==> src/rtl/al_controller.sv <==
// Alarm-clock keyboard-entry controller.
// Collects BCD digit keys into an HH:MM buffer, issues one-cycle load strobes
// for the alarm register or the time counter, and abandons an entry or an
// alarm display after TIMEOUT_SECONDS one_second pulses without a key.
//
// state        | meaning
// -------------+-----------------------------------------------------------
// IDLE (0)     | waiting for a first digit or 'S'
// ENTRY (1)    | collecting digits, keyboard buffer is displayed
// LOAD_ALARM(2)| one clk: alarm register loads the buffer
// LOAD_TIME (3)| one clk: time counter loads the buffer
// SHOW_ALARM(4)| display shows the stored alarm time
module al_controller #(
  parameter int unsigned TIMEOUT_SECONDS = 10
) (
  input  logic        clk,
  input  logic        reset,
  input  logic        one_second,
  input  logic [7:0]  key,
  output logic [15:0] out_key_buffer,
  output logic        load_alarm,
  output logic        show_alarm,
  output logic        load_new_time,
  output logic        out_show_keyboard,
  output logic [3:0]  debug_state_out,
  output logic [7:0]  debug_seconds_out
);

  typedef enum logic [3:0] {
    S_IDLE       = 4'd0,
    S_ENTRY      = 4'd1,
    S_LOAD_ALARM = 4'd2,
    S_LOAD_TIME  = 4'd3,
    S_SHOW_ALARM = 4'd4
  } state_t;

  localparam logic [7:0] TIMEOUT_CNT = 8'(TIMEOUT_SECONDS);

  localparam logic [7:0] KEY_A   = 8'h41;
  localparam logic [7:0] KEY_T   = 8'h54;
  localparam logic [7:0] KEY_S   = 8'h53;
  localparam logic [7:0] KEY_ESC = 8'h1B;

  state_t      state_q, state_d;
  logic [15:0] buf_q, buf_d;
  logic [7:0]  seconds_q, seconds_d;

  logic       key_digit, key_a, key_t, key_s, key_esc, key_known;
  logic       buf_valid;
  logic       counting;
  logic [7:0] seconds_inc;
  logic       timeout;

  // Key decode, time validity and timeout detection
  always_comb begin
    key_digit = (key >= 8'h30) && (key <= 8'h39);
    key_a     = (key == KEY_A);
    key_t     = (key == KEY_T);
    key_s     = (key == KEY_S);
    key_esc   = (key == KEY_ESC);
    key_known = key_digit | key_a | key_t | key_s | key_esc;

    // H1 H0 : M1 M0, with hours capped at 23
    buf_valid = (buf_q[15:12] <= 4'd2) &&
                (buf_q[11:8]  <= 4'd9) &&
                ((buf_q[15:12] != 4'd2) || (buf_q[11:8] <= 4'd3)) &&
                (buf_q[7:4]   <= 4'd5) &&
                (buf_q[3:0]   <= 4'd9);

    counting    = (state_q == S_ENTRY) || (state_q == S_SHOW_ALARM);
    seconds_inc = (seconds_q == 8'hFF) ? 8'hFF : seconds_q + 8'd1;
    // A recognised key in the same clk as one_second wins, so no timeout then
    timeout     = counting && one_second && !key_known &&
                  (seconds_inc == TIMEOUT_CNT);
  end

  // Next-state, buffer and inactivity counter
  always_comb begin
    state_d   = state_q;
    buf_d     = buf_q;
    seconds_d = seconds_q;

    if (counting && one_second) seconds_d = seconds_inc;
    if (key_known)              seconds_d = 8'd0;

    case (state_q)
      S_IDLE: begin
        if (key_digit) begin
          buf_d   = {12'h000, key[3:0]};
          state_d = S_ENTRY;
        end else if (key_s) begin
          state_d = S_SHOW_ALARM;
        end
      end
      S_ENTRY: begin
        if (key_digit) begin
          buf_d = {buf_q[11:0], key[3:0]};
        end else if (key_a) begin
          state_d = buf_valid ? S_LOAD_ALARM : S_IDLE;
        end else if (key_t) begin
          state_d = buf_valid ? S_LOAD_TIME : S_IDLE;
        end else if (key_esc || timeout) begin
          state_d = S_IDLE;
        end
      end
      S_LOAD_ALARM, S_LOAD_TIME: begin
        state_d = S_IDLE;
      end
      S_SHOW_ALARM: begin
        if (key_digit) begin
          buf_d   = {12'h000, key[3:0]};
          state_d = S_ENTRY;
        end else if (key_s || key_esc || timeout) begin
          state_d = S_IDLE;
        end
      end
      default: begin
        state_d = S_IDLE;
      end
    endcase

    // Every arrival in IDLE starts the inactivity count afresh
    if (state_d == S_IDLE) seconds_d = 8'd0;
  end

  // State, buffer and counter registers with synchronous reset
  always_ff @(posedge clk) begin
    if (reset) begin
      state_q   <= S_IDLE;
      buf_q     <= 16'h0000;
      seconds_q <= 8'd0;
    end else begin
      state_q   <= state_d;
      buf_q     <= buf_d;
      seconds_q <= seconds_d;
    end
  end

  // Moore outputs decoded from the registered state
  assign out_key_buffer    = buf_q;
  assign load_alarm        = (state_q == S_LOAD_ALARM);
  assign load_new_time     = (state_q == S_LOAD_TIME);
  assign show_alarm        = (state_q == S_SHOW_ALARM);
  assign out_show_keyboard = (state_q == S_ENTRY);
  assign debug_state_out   = state_q;
  assign debug_seconds_out = seconds_q;

endmodule

==> config.mk <==
export PLATFORM = asap7
export DESIGN_NAME = al_controller
export DESIGN_NICKNAME = d
export VERILOG_FILES = /design/src/rtl/al_controller.sv
export SDC_FILE = /design/constraint.sdc
export NUM_CORES = 1
export LEC_CHECK = 0
export ABC_AREA = 1
export BUFFER_PORTS_ARGS = -buffer_cell BUFx3_ASAP7_75t_R
export CAP_MARGIN = 20
export CORE_MARGIN = 1
export CORE_UTILIZATION = 30
export CORNER = TC
export DETAILED_ROUTE_END_ITERATION = 7
export PLACE_DENSITY_LB_ADDON = 0.05
export REMOVE_ABC_BUFFERS = 1
export SLEW_MARGIN = 20
export SYNTH_ARGS = -nofsm -noshare
export SYNTH_HDL_FRONTEND = slang
export SYNTH_SLANG_ARGS = --single-unit
==> constraint.sdc <==
# times in ps, capacitances in fF
create_clock -name clk -period 890 [get_ports clk]
set_clock_uncertainty 15 [all_clocks]
set_input_delay 44.5 -clock clk [delete_from_list [all_inputs] [get_ports clk]]
set_output_delay 44.5 -clock clk [all_outputs]
set_load 3 [all_outputs]
==> flow_metrics.tcl, run 1 <==
set metrics [dict create \
    status "completed" \
    multi_input_area_um2 14.6 \
    cp-end-kind "flop" \
    row_count 33 \
    grt_pass1_wl_um 840 \
    peakVddDrop_mv 0.781 \
    cts_buffers 3 \
    synthCells 223 \
    io_pins 43 \
    power.density_mw_per_mm2 2300 \
    drive_gt1_share_pct 35.1 \
    rsz0062_at_grt "no" \
    fin_area_um2 31.2 \
    cts_sinks 27 \
    arrival_ps 404 \
    yosys_warnings 1 \
    routed_via_density 5.49 \
    synth_area_leader_cell "DFFHQNx1" \
    route.detailed.drc 0 \
    fin_nets 280 \
    fmax_ghz 2.62 \
    hold_viol_final 0 \
    slew_violations 0 \
    ant_nets 0 \
    register_area_um2 7.87 \
    clock_path_buffers 2 \
    clkLatencyLatePin_ps 55 \
    dp_slack_ps 520 \
    core_um2 80.8 \
    synthDistinctLibCells 24 \
    num_antenna_cells 0 \
    start_util_pct 31.0 \
    yosysMostFrequentCell "INVx1" \
    async_flop_share_pct 0 \
    path_class "flop to flop" \
    synthTopCellsByCount "44 x INVx1, 28 x NAND2x1, 28 x NOR2x1, 27 x DFFHQNx1, 17 x AO21x1" \
    fin_crit_sh_pct 42.9 \
    ys_ff_latch 27 \
    synth_area_um2 25.1 \
    total_power_uw 71.8 \
    use_m2_pct 12.1 \
    use_m3_pct 9.37 \
    stdcell_count 334 \
    finalSetupViolCount 0 \
    track_usage_pct 5.18 \
    m4_usage_pct 2.25 \
    worst_pin_slew_ps 118 \
    overflow 0 \
    die_w_um 11.1 \
    cp_max_fo 8 \
    synthTopCellsByArea "DFFHQNx1 31%, NAND2x1 9.8%, NOR2x1 9.8%" \
    ys_seq_area_share_pct 31.4 \
    netlist.area_leader.share_pct 31.4 \
    die_h_um 11.1 \
    die_area_um2 124 \
    num-fill-cells 432 \
    place.gp.congestion 0.522 \
    wl_per_cell_um 1.50 \
    vias 1834 \
    cts_root_buf "BUFx2" \
    path_clk_slew_ps 52 \
    dr.pass1.iters 4 \
    hp-class "primary input to flop" \
    relSlewSlack_pct 63.2 \
    avgSynthCellArea_um2 0.112 \
    p_leak_uw 0.0320 \
    port_buffers 41 \
    grt_max_degree 19 \
    place_inst 324 \
    cts_tree "built" \
    ys.flop_type "DFFHQNx1" \
    cap_viol_max_count 0 \
    top_usage_layer "M2" \
    worstPathRequired_ps 912 \
    drt_iter0_markers 74 \
    startpoint_type "flop" \
    grt_pass1_vias 1859 \
    syn_to_final_growth_pct 24.3 \
    tns_ps 0 \
    setup_slack_ps 509 \
    htree_levels 1 \
    hpwl_um 391 \
    period_needed_ps 381 \
    drt-total-wl_um 502 \
    placed_area_um2 30.1 \
]
==> final timing paths <==
kind                         from              endpoint  slack (ps)  depth (start not counted)
min reg2reg  debug_seconds_out[3]  debug_seconds_out[3]          59                          2
max reg2reg  debug_seconds_out[0]  debug_seconds_out[5]         509                         12
min                        key[3]     out_key_buffer[3]           8                          3
max          debug_seconds_out[0]  debug_seconds_out[5]         509                         12
==> area by class of cell <==
type | count | area share (%)
Clock buffer | 4 | 2.11
Inverter | 46 | 6.55
Multi-Input combinational cell | 143 | 46.8
Sequential cell | 27 | 25.3
Tap cell | 66 | 6.18
Tie cell | 1 | 0.140
Timing Repair Buffer | 47 | 12.9
==> cells by family after synthesis <==
| group | synth area share, % |
|---|---|
| AOI/OAI and AO/OA | 25.5 |
| other | 0.175 |
| DFF | 31.4 |
| xor gates and xnor gates | 1.92 |
| buffers and inverters | 10.2 |
| and+or+nand+nor | 30.8 |
==> sequential cells by signal (all words and copies together) (netlist names) <==
register and cells:
debug_seconds_out 8, debug_state_out 3, out_key_buffer 16
==> through the flow <==
stage | hold WS [ps] | util (%)
6_report | 8.27 | 38.5
5_1_grt | 5.77 | 38.5
4_1_cts | 6.23 | 38.5
3_5_place_dp | 46.8 | 37.2
3_3_place_gp | 49.0 | 37.2
2_1_floorplan | 26.9 | -
==> cell usage in the layout (no fill, tap or decap), drive strengths merged <==
master	Yosys	final
AND3	7	7
OAI21	7	7
BUF	6	51
INV	46	46
OA211	13	13
AND2	7	7
NAND3	5	5
XOR2	3	3
OR2	1	1
AO21	17	17
NOR2	29	29
NOR3	1	1
OA21	14	14
AO22	2	2
TIELO	1	1
NAND2	30	30
AOI211	1	1
AOI21	6	6
DFFHQN	27	27
==> report_power, final <==
| group | leakage, µW | switching, µW | total (µW) | internal [µW] |
|---|---|---|---|---|
| clock network | 0.000921 | 11.7 | 26.4 | 14.6 |
| logic | 0.0251 | 4.67 | 8.78 | 4.09 |
| registers | 0.00593 | 0.260 | 36.7 | 36.4 |
==> metal layers <==
layer	vias to the layer above	wire, µm	part of all wire [%]
M1	793	-	-
M2	948	229	46
M3	70	216	43
M4	23	35	7.0
M5	0	21	4.2
M6	0	0	0
M7	-	0	0
==> critical path, cell delays in order (launching register included) <==
cell,delay (ps)
DFFHQNx1,90
NOR2x2,34
NAND2x2,28
NOR2x1,21
NAND2x1,20
AOI21x1,15
NAND2x1,19
OAI21x1,16
OAI21x1,16
NAND2x1,15
NAND2x1,15
OAI21x1,36
NOR2x1,19
==> what timing repair did <==
action,CTS,global route
gates resized for setup,0,0
hold buffers,6,0
setup buffers,0,0
hold endpoints to repair,6,0
endpoints found under the setup margin,0,0
Note: power is estimated with default switching activity, not from simulation.
==> inputs of run 2 (changes only) <==
--- a/config.mk
+++ b/config.mk
@@ -5,7 +5,7 @@
 export SDC_FILE = /design/constraint.sdc
 export NUM_CORES = 1
 export LEC_CHECK = 0
-export ABC_AREA = 1
+export ABC_AREA = 0
 export BUFFER_PORTS_ARGS = -buffer_cell BUFx3_ASAP7_75t_R
 export CAP_MARGIN = 20
 export CORE_MARGIN = 1
==> constraint.sdc (replaced) <==
# times in ps, capacitances in fF
create_clock -name clk -period 350 [get_ports clk]
set_clock_uncertainty 15 [all_clocks]
set_input_delay 17.5 -clock clk [delete_from_list [all_inputs] [get_ports clk]]
set_output_delay 17.5 -clock clk [all_outputs]
set_load 3 [all_outputs]
==> run 2 against run 1 <==
  * The flow now finishes with violations (setup timing)
  * Die area fell by 4.7%
  * Count of clock-buffer cells in the layout did not move
  * Non-clock buffer count increased by 22
  * Critical path type unchanged
  * Cell area shrank 0.84%
  * Synthesized cell count shrank 7.2%
==> flow_metrics.tcl, run 2 <==
set metrics [dict create \
    status "finished with violations" \
    violations "setup timing" \
    power.density_mw_per_mm2 5140 \
    syn_to_final_growth_pct 30.7 \
    clkLatencyLatePin_ps 52 \
    synth_area_um2 23.6 \
    arrival_ps 395 \
    drt-m2-wl_um 227 \
    cts_sinks 27 \
    place.gp.congestion 0.550 \
    fin_area_um2 30.9 \
    avgSynthCellArea_um2 0.114 \
    vias 1971 \
    grt_pass1_vias 1828 \
    die_w_um 10.9 \
    dp_slack_ps -10.3 \
    drive_gt1_share_pct 43.7 \
    wl_per_cell_um 1.56 \
    grt_max_degree 17 \
    overflow 0 \
    fmax_ghz 2.84 \
    m4_length_um 35 \
    rsz0062_at_grt "yes" \
    cts_tree "built" \
    track_usage_pct 5.38 \
    yosysMostFrequentCell "INVx1" \
    die_area_um2 118 \
    worst_pin_slew_ps 110 \
    ant_nets 0 \
    synthTopCellsByCount "39 x INVx1, 27 x DFFHQNx1, 18 x NOR2x1, 16 x OA21x2, 15 x OR3x1" \
    cp_max_fo 8 \
    fin_nets 282 \
    layout_common_cells "58 x BUFx3, 39 x INVx1, 27 x DFFHQNx1, 18 x NOR2x1, 16 x OA21x2" \
    p_leak_uw 0.0339 \
    htree_levels 1 \
    hpwl_um 404 \
    routed_via_density 5.90 \
    yosys_warnings 1 \
    final_util_pct 40.6 \
    ys_seq_area_share_pct 33.3 \
    netlist.area_leader.share_pct 33.3 \
    synth_area_leader_cell "DFFHQNx1" \
    fin_crit_sh_pct 101 \
    finalSetupViolCount 8 \
    drt-total-wl_um 521 \
    slew_violations 0 \
    worstPathRequired_ps 392 \
    setup_slack_ps -2.35 \
    synthCells 207 \
    ys_ff_latch 27 \
    startpoint_type "flop" \
    synthDistinctLibCells 33 \
    period_needed_ps 352 \
    synthTopCellsByArea "DFFHQNx1 33%, INVx1 7.2%, OA21x2 6.9%" \
    grt_pass1_wl_um 847 \
    num_antenna_cells 0 \
    row_count 32 \
    path_clk_slew_ps 45 \
    dr.pass1.iters 2 \
    core_um2 76.0 \
    cts_root_buf "BUFx2" \
    io_pins 43 \
    start_util_pct 31.1 \
    drt_iter0_markers 1 \
    async_flop_share_pct 0 \
    route.detailed.drc 0 \
    hold_viol_final 0 \
    final_common_cell "BUFx3" \
    port_buffers 41 \
    cap_viol_max_count 0 \
    peakVddDrop_mv 1.31 \
    wl_m3_um 242 \
    hp-class "primary input to flop" \
    ys.flop_type "DFFHQNx1" \
    clock_path_buffers 2 \
    die_h_um 10.9 \
    cts_buffers 3 \
    relSlewSlack_pct 65.8 \
    largest_reg_flops 16 \
    path_class "flop to flop" \
    cp-end-kind "flop" \
    placed_area_um2 29.6 \
]
[run 2: cell count changes after synthesis, sizes merged, moves of 9 or more]
cell   change
OR3       +15
NAND2     -22
NOR2      -11
OR4        +9
[run 2: area by class of cell]
cell class	instances	area (µm²)
Multi-Input combinational cell	129	13.0
Tie cell	1	0.0437
Timing Repair Buffer	69	5.88
Tap cell	64	1.87
Fill cell	438	45.2
Clock buffer	4	0.423
Sequential cell	27	7.87
Inverter	40	1.76
[run 2: worst paths after layout]
kind                                           start                    to  slack, ps  depth (start not counted)
worst min-delay path                           reset    debug_state_out[1]          6                          5
worst max register to register  debug_seconds_out[2]  debug_seconds_out[6]         -2                          7
worst min register to register     out_key_buffer[4]     out_key_buffer[4]         58                          2
worst max-delay path            debug_seconds_out[2]  debug_seconds_out[6]         -2                          7
[run 2: cell families (layout without fill, tap and decap cells)]
kind of cell,count (synthesis),count (layout),synth area share (%)
buf+inv,50,113,11.3
flops,27,27,33.3
xor+xnor,5,5,3.45
other cells,1,1,0.185
compound gates,40,40,17.8
simple gates,84,84,34.0
[run 2: layer usage]
layer / vias to the layer above / global-route usage (%) / share of wire [%]
M1: 820 / - / -
M2: 1047 / 12.2 / 44
M3: 81 / 10.5 / 46
M4: 23 / 1.81 / 6.7
M5: 0 / 1.60 / 2.9
M6: 0 / 0 / 0
M7: - / 0 / 0
[run 2: repair_timing]
action | CTS | global route
setup buffers | 1 | 0
endpoints found under the hold margin | 17 | 0
pin swaps | 12 | 8
hold buffers | 11 | 0
gates resized for setup | 0 | 0
endpoints found under the setup margin | 8 | 8
[run 2: per-stage QoR]
step	hold WS [ps]	power [µW]	TNS (ps)	instances
3_3_place_gp	40.6	113	-53.6	318
6_report	5.81	159	-10.6	334
5_1_grt	2.56	165	-78.5	334
4_1_cts	3.21	161	-38.2	334
3_5_place_dp	40.3	112	-78.9	318
2_1_floorplan	-0.336	105	-197	197
[run 2: where the power goes]
group | internal, µW | leakage (µW) | switching [µW] | total [µW]
sequential | 91.0 | 0.00591 | 0.346 | 91.4
combinational | 8.61 | 0.0275 | 10.1 | 18.7
clock | 20.9 | 0.000512 | 27.9 | 48.8
[run 2: critical path, stage by stage (launching register included)]
cell      delay [ps]
DFFHQNx1          69
OR4x1             47
XNOR2x1           25
OR4x1             37
OR5x1             46
AO32x1            37
OR4x2             56
AND4x2            27
==> inputs of run 3 (changes only) <==
--- a/config.mk
+++ b/config.mk
@@ -5,7 +5,7 @@
 export SDC_FILE = /design/constraint.sdc
 export NUM_CORES = 1
 export LEC_CHECK = 0
-export ABC_AREA = 0
+export ABC_AREA = 1
 export BUFFER_PORTS_ARGS = -buffer_cell BUFx3_ASAP7_75t_R
 export CAP_MARGIN = 20
 export CORE_MARGIN = 1
==> run 3 against run 2 <==
  * The flow now finishes without violations
  * Global-route usage barely moved
  * Non-clock buffer count grew 2
  * Count of clock-buffer cells in the layout did not move
  * Cell area is 7.5% higher
  * Final cell count grew 7.2%
  * Core utilization rose by 0.46 points
  * Critical path type unchanged
  * Largest power group unchanged
==> flow_metrics.tcl, run 3 (synthesized netlist as in run 1, its figures left out) <==
set metrics [dict create \
    worst_pin_slew_ps 109 \
    placed_area_um2 31.0 \
    fin_area_um2 33.2 \
    start_util_pct 31.0 \
    cp-end-kind "flop" \
    htree_levels 1 \
    slew_violations 0 \
    num-fill-cells 471 \
    path_class "flop to flop" \
    dr.pass1.iters 3 \
    fin_nets 304 \
    row_count 33 \
    top_usage_layer "M2" \
    startpoint_type "flop" \
    layout_common_cells "53 x BUFx3, 44 x INVx1, 28 x NAND2x1, 27 x NOR2x1, 27 x DFFHQNx1" \
    fmax_ghz 2.98 \
    core_um2 80.8 \
    vias 1977 \
    clkLatencyLatePin_ps 54 \
    path_clk_slew_ps 49 \
    rr_startpoint "debug_seconds_out[2]" \
    total_power_uw 185 \
    relSlewSlack_pct 65.9 \
    io_pins 43 \
    period_needed_ps 336 \
    route.detailed.drc 0 \
    m4_usage_pct 1.83 \
    final_util_pct 41.1 \
    switchingPower_uw 43.2 \
    ant_nets 0 \
    track_usage_pct 5.38 \
    die_w_um 11.1 \
    die_h_um 11.1 \
    peakVddDrop_mv 1.74 \
    p_leak_uw 0.0359 \
    status "completed" \
    grt_pass1_wl_um 866 \
    cp-startpoint "debug_seconds_out[2]" \
    cts_buffers 3 \
    comb_power_share_pct 13.2 \
    grt_pass1_vias 1985 \
    drt-total-wl_um 519 \
    syn_to_final_growth_pct 32.5 \
    fin_crit_sh_pct 96.0 \
    drt_iter0_markers 31 \
    use_m3_pct 10.4 \
    p_int_uw 142 \
    use_m2_pct 12.2 \
    swShare_pct 23.4 \
    port_buffers 41 \
    hold_viol_final 0 \
    finalSetupViolCount 0 \
    worstPathRequired_ps 382 \
    wl_per_cell_um 1.45 \
    fin_hold_ws_ps 3.24 \
    clock_path_buffers 2 \
    arrival_ps 368 \
    seqPwrFrac_pct 50.4 \
    hpwl_um 415 \
    cts_sinks 27 \
    largest_reg_flops 16 \
    cts_root_buf "BUFx2" \
    cts_tree "built" \
    overflow 0 \
    hp-class "primary input to flop" \
    num_antenna_cells 0 \
    hold_path.startpoint "one_second" \
    clockPowerShare_pct 36.4 \
    grt_max_degree 19 \
    cp_max_fo 4 \
    routed_via_density 5.52 \
    place.gp.congestion 0.516 \
    power.density_mw_per_mm2 5570 \
    cap_viol_max_count 0 \
    drive_gt1_share_pct 40.8 \
    die_area_um2 124 \
    final_common_cell "BUFx3" \
]
-- run 3: worst paths after layout --
kind	end	slack (ps)	cells past startpoint
worst max-delay path	debug_seconds_out[2]	14	13
worst min register to register	debug_seconds_out[3]	57	2
worst max register to register	debug_seconds_out[2]	14	13
worst min-delay path	debug_seconds_out[6]	3	6
-- run 3: through the flow --
step                cells  setup slack [ps]  setup TNS (ps)
finish                358              14.0               0
global placement      335              9.43               0
detailed placement    335              6.89               0
floorplan             217              8.26               0
global route          358            -0.493           -1.35
CTS                   356              3.12               0
-- run 3: final cells by class --
type	count	area (µm²)	share of cell area, %
Inverter	46	2.04	6.15
Multi-Input combinational cell	143	14.7	44.1
Tie cell	1	0.0437	0.132
Sequential cell	27	7.87	23.7
Timing Repair Buffer	71	6.02	18.1
Clock buffer	4	0.656	1.98
Tap cell	66	1.92	5.79
-- run 3: critical path: stages (launching register included) --
cell	delay, ps
DFFHQNx1	74
NOR2x1	27
NAND2x2	27
NOR2x2	19
NAND2x1	18
AOI21x1	14
NAND2x1	21
OAI21x1	16
OAI21x1	16
NAND2x1	15
NAND2x1	16
OAI21x1	15
BUFx3	25
NOR2x1	10
-- run 3: power groups by stage --
stage               Clock [µW]  Combinational [µW]  Sequential [µW]
global placement             0                21.8             97.5
detailed placement           0                21.8             97.5
CTS                       69.0                24.5             93.2
floorplan                    0                13.6             97.4
global route              71.1                25.7             93.4
finish                    67.4                24.4             93.2
-- run 3: timing repair --
action,in CTS,in global routing
hold buffers,17,0
setup buffers,0,2
endpoints found under the hold margin,6,0
setup endpoints to repair,0,8
gates resized for setup,0,1
-- run 3: metal layers --
layer	share of wire [%]	wire length, µm
M6	0	0
M7	0	0
M4	6.0	31
M2	45	231
M5	3.7	19
M3	45	236
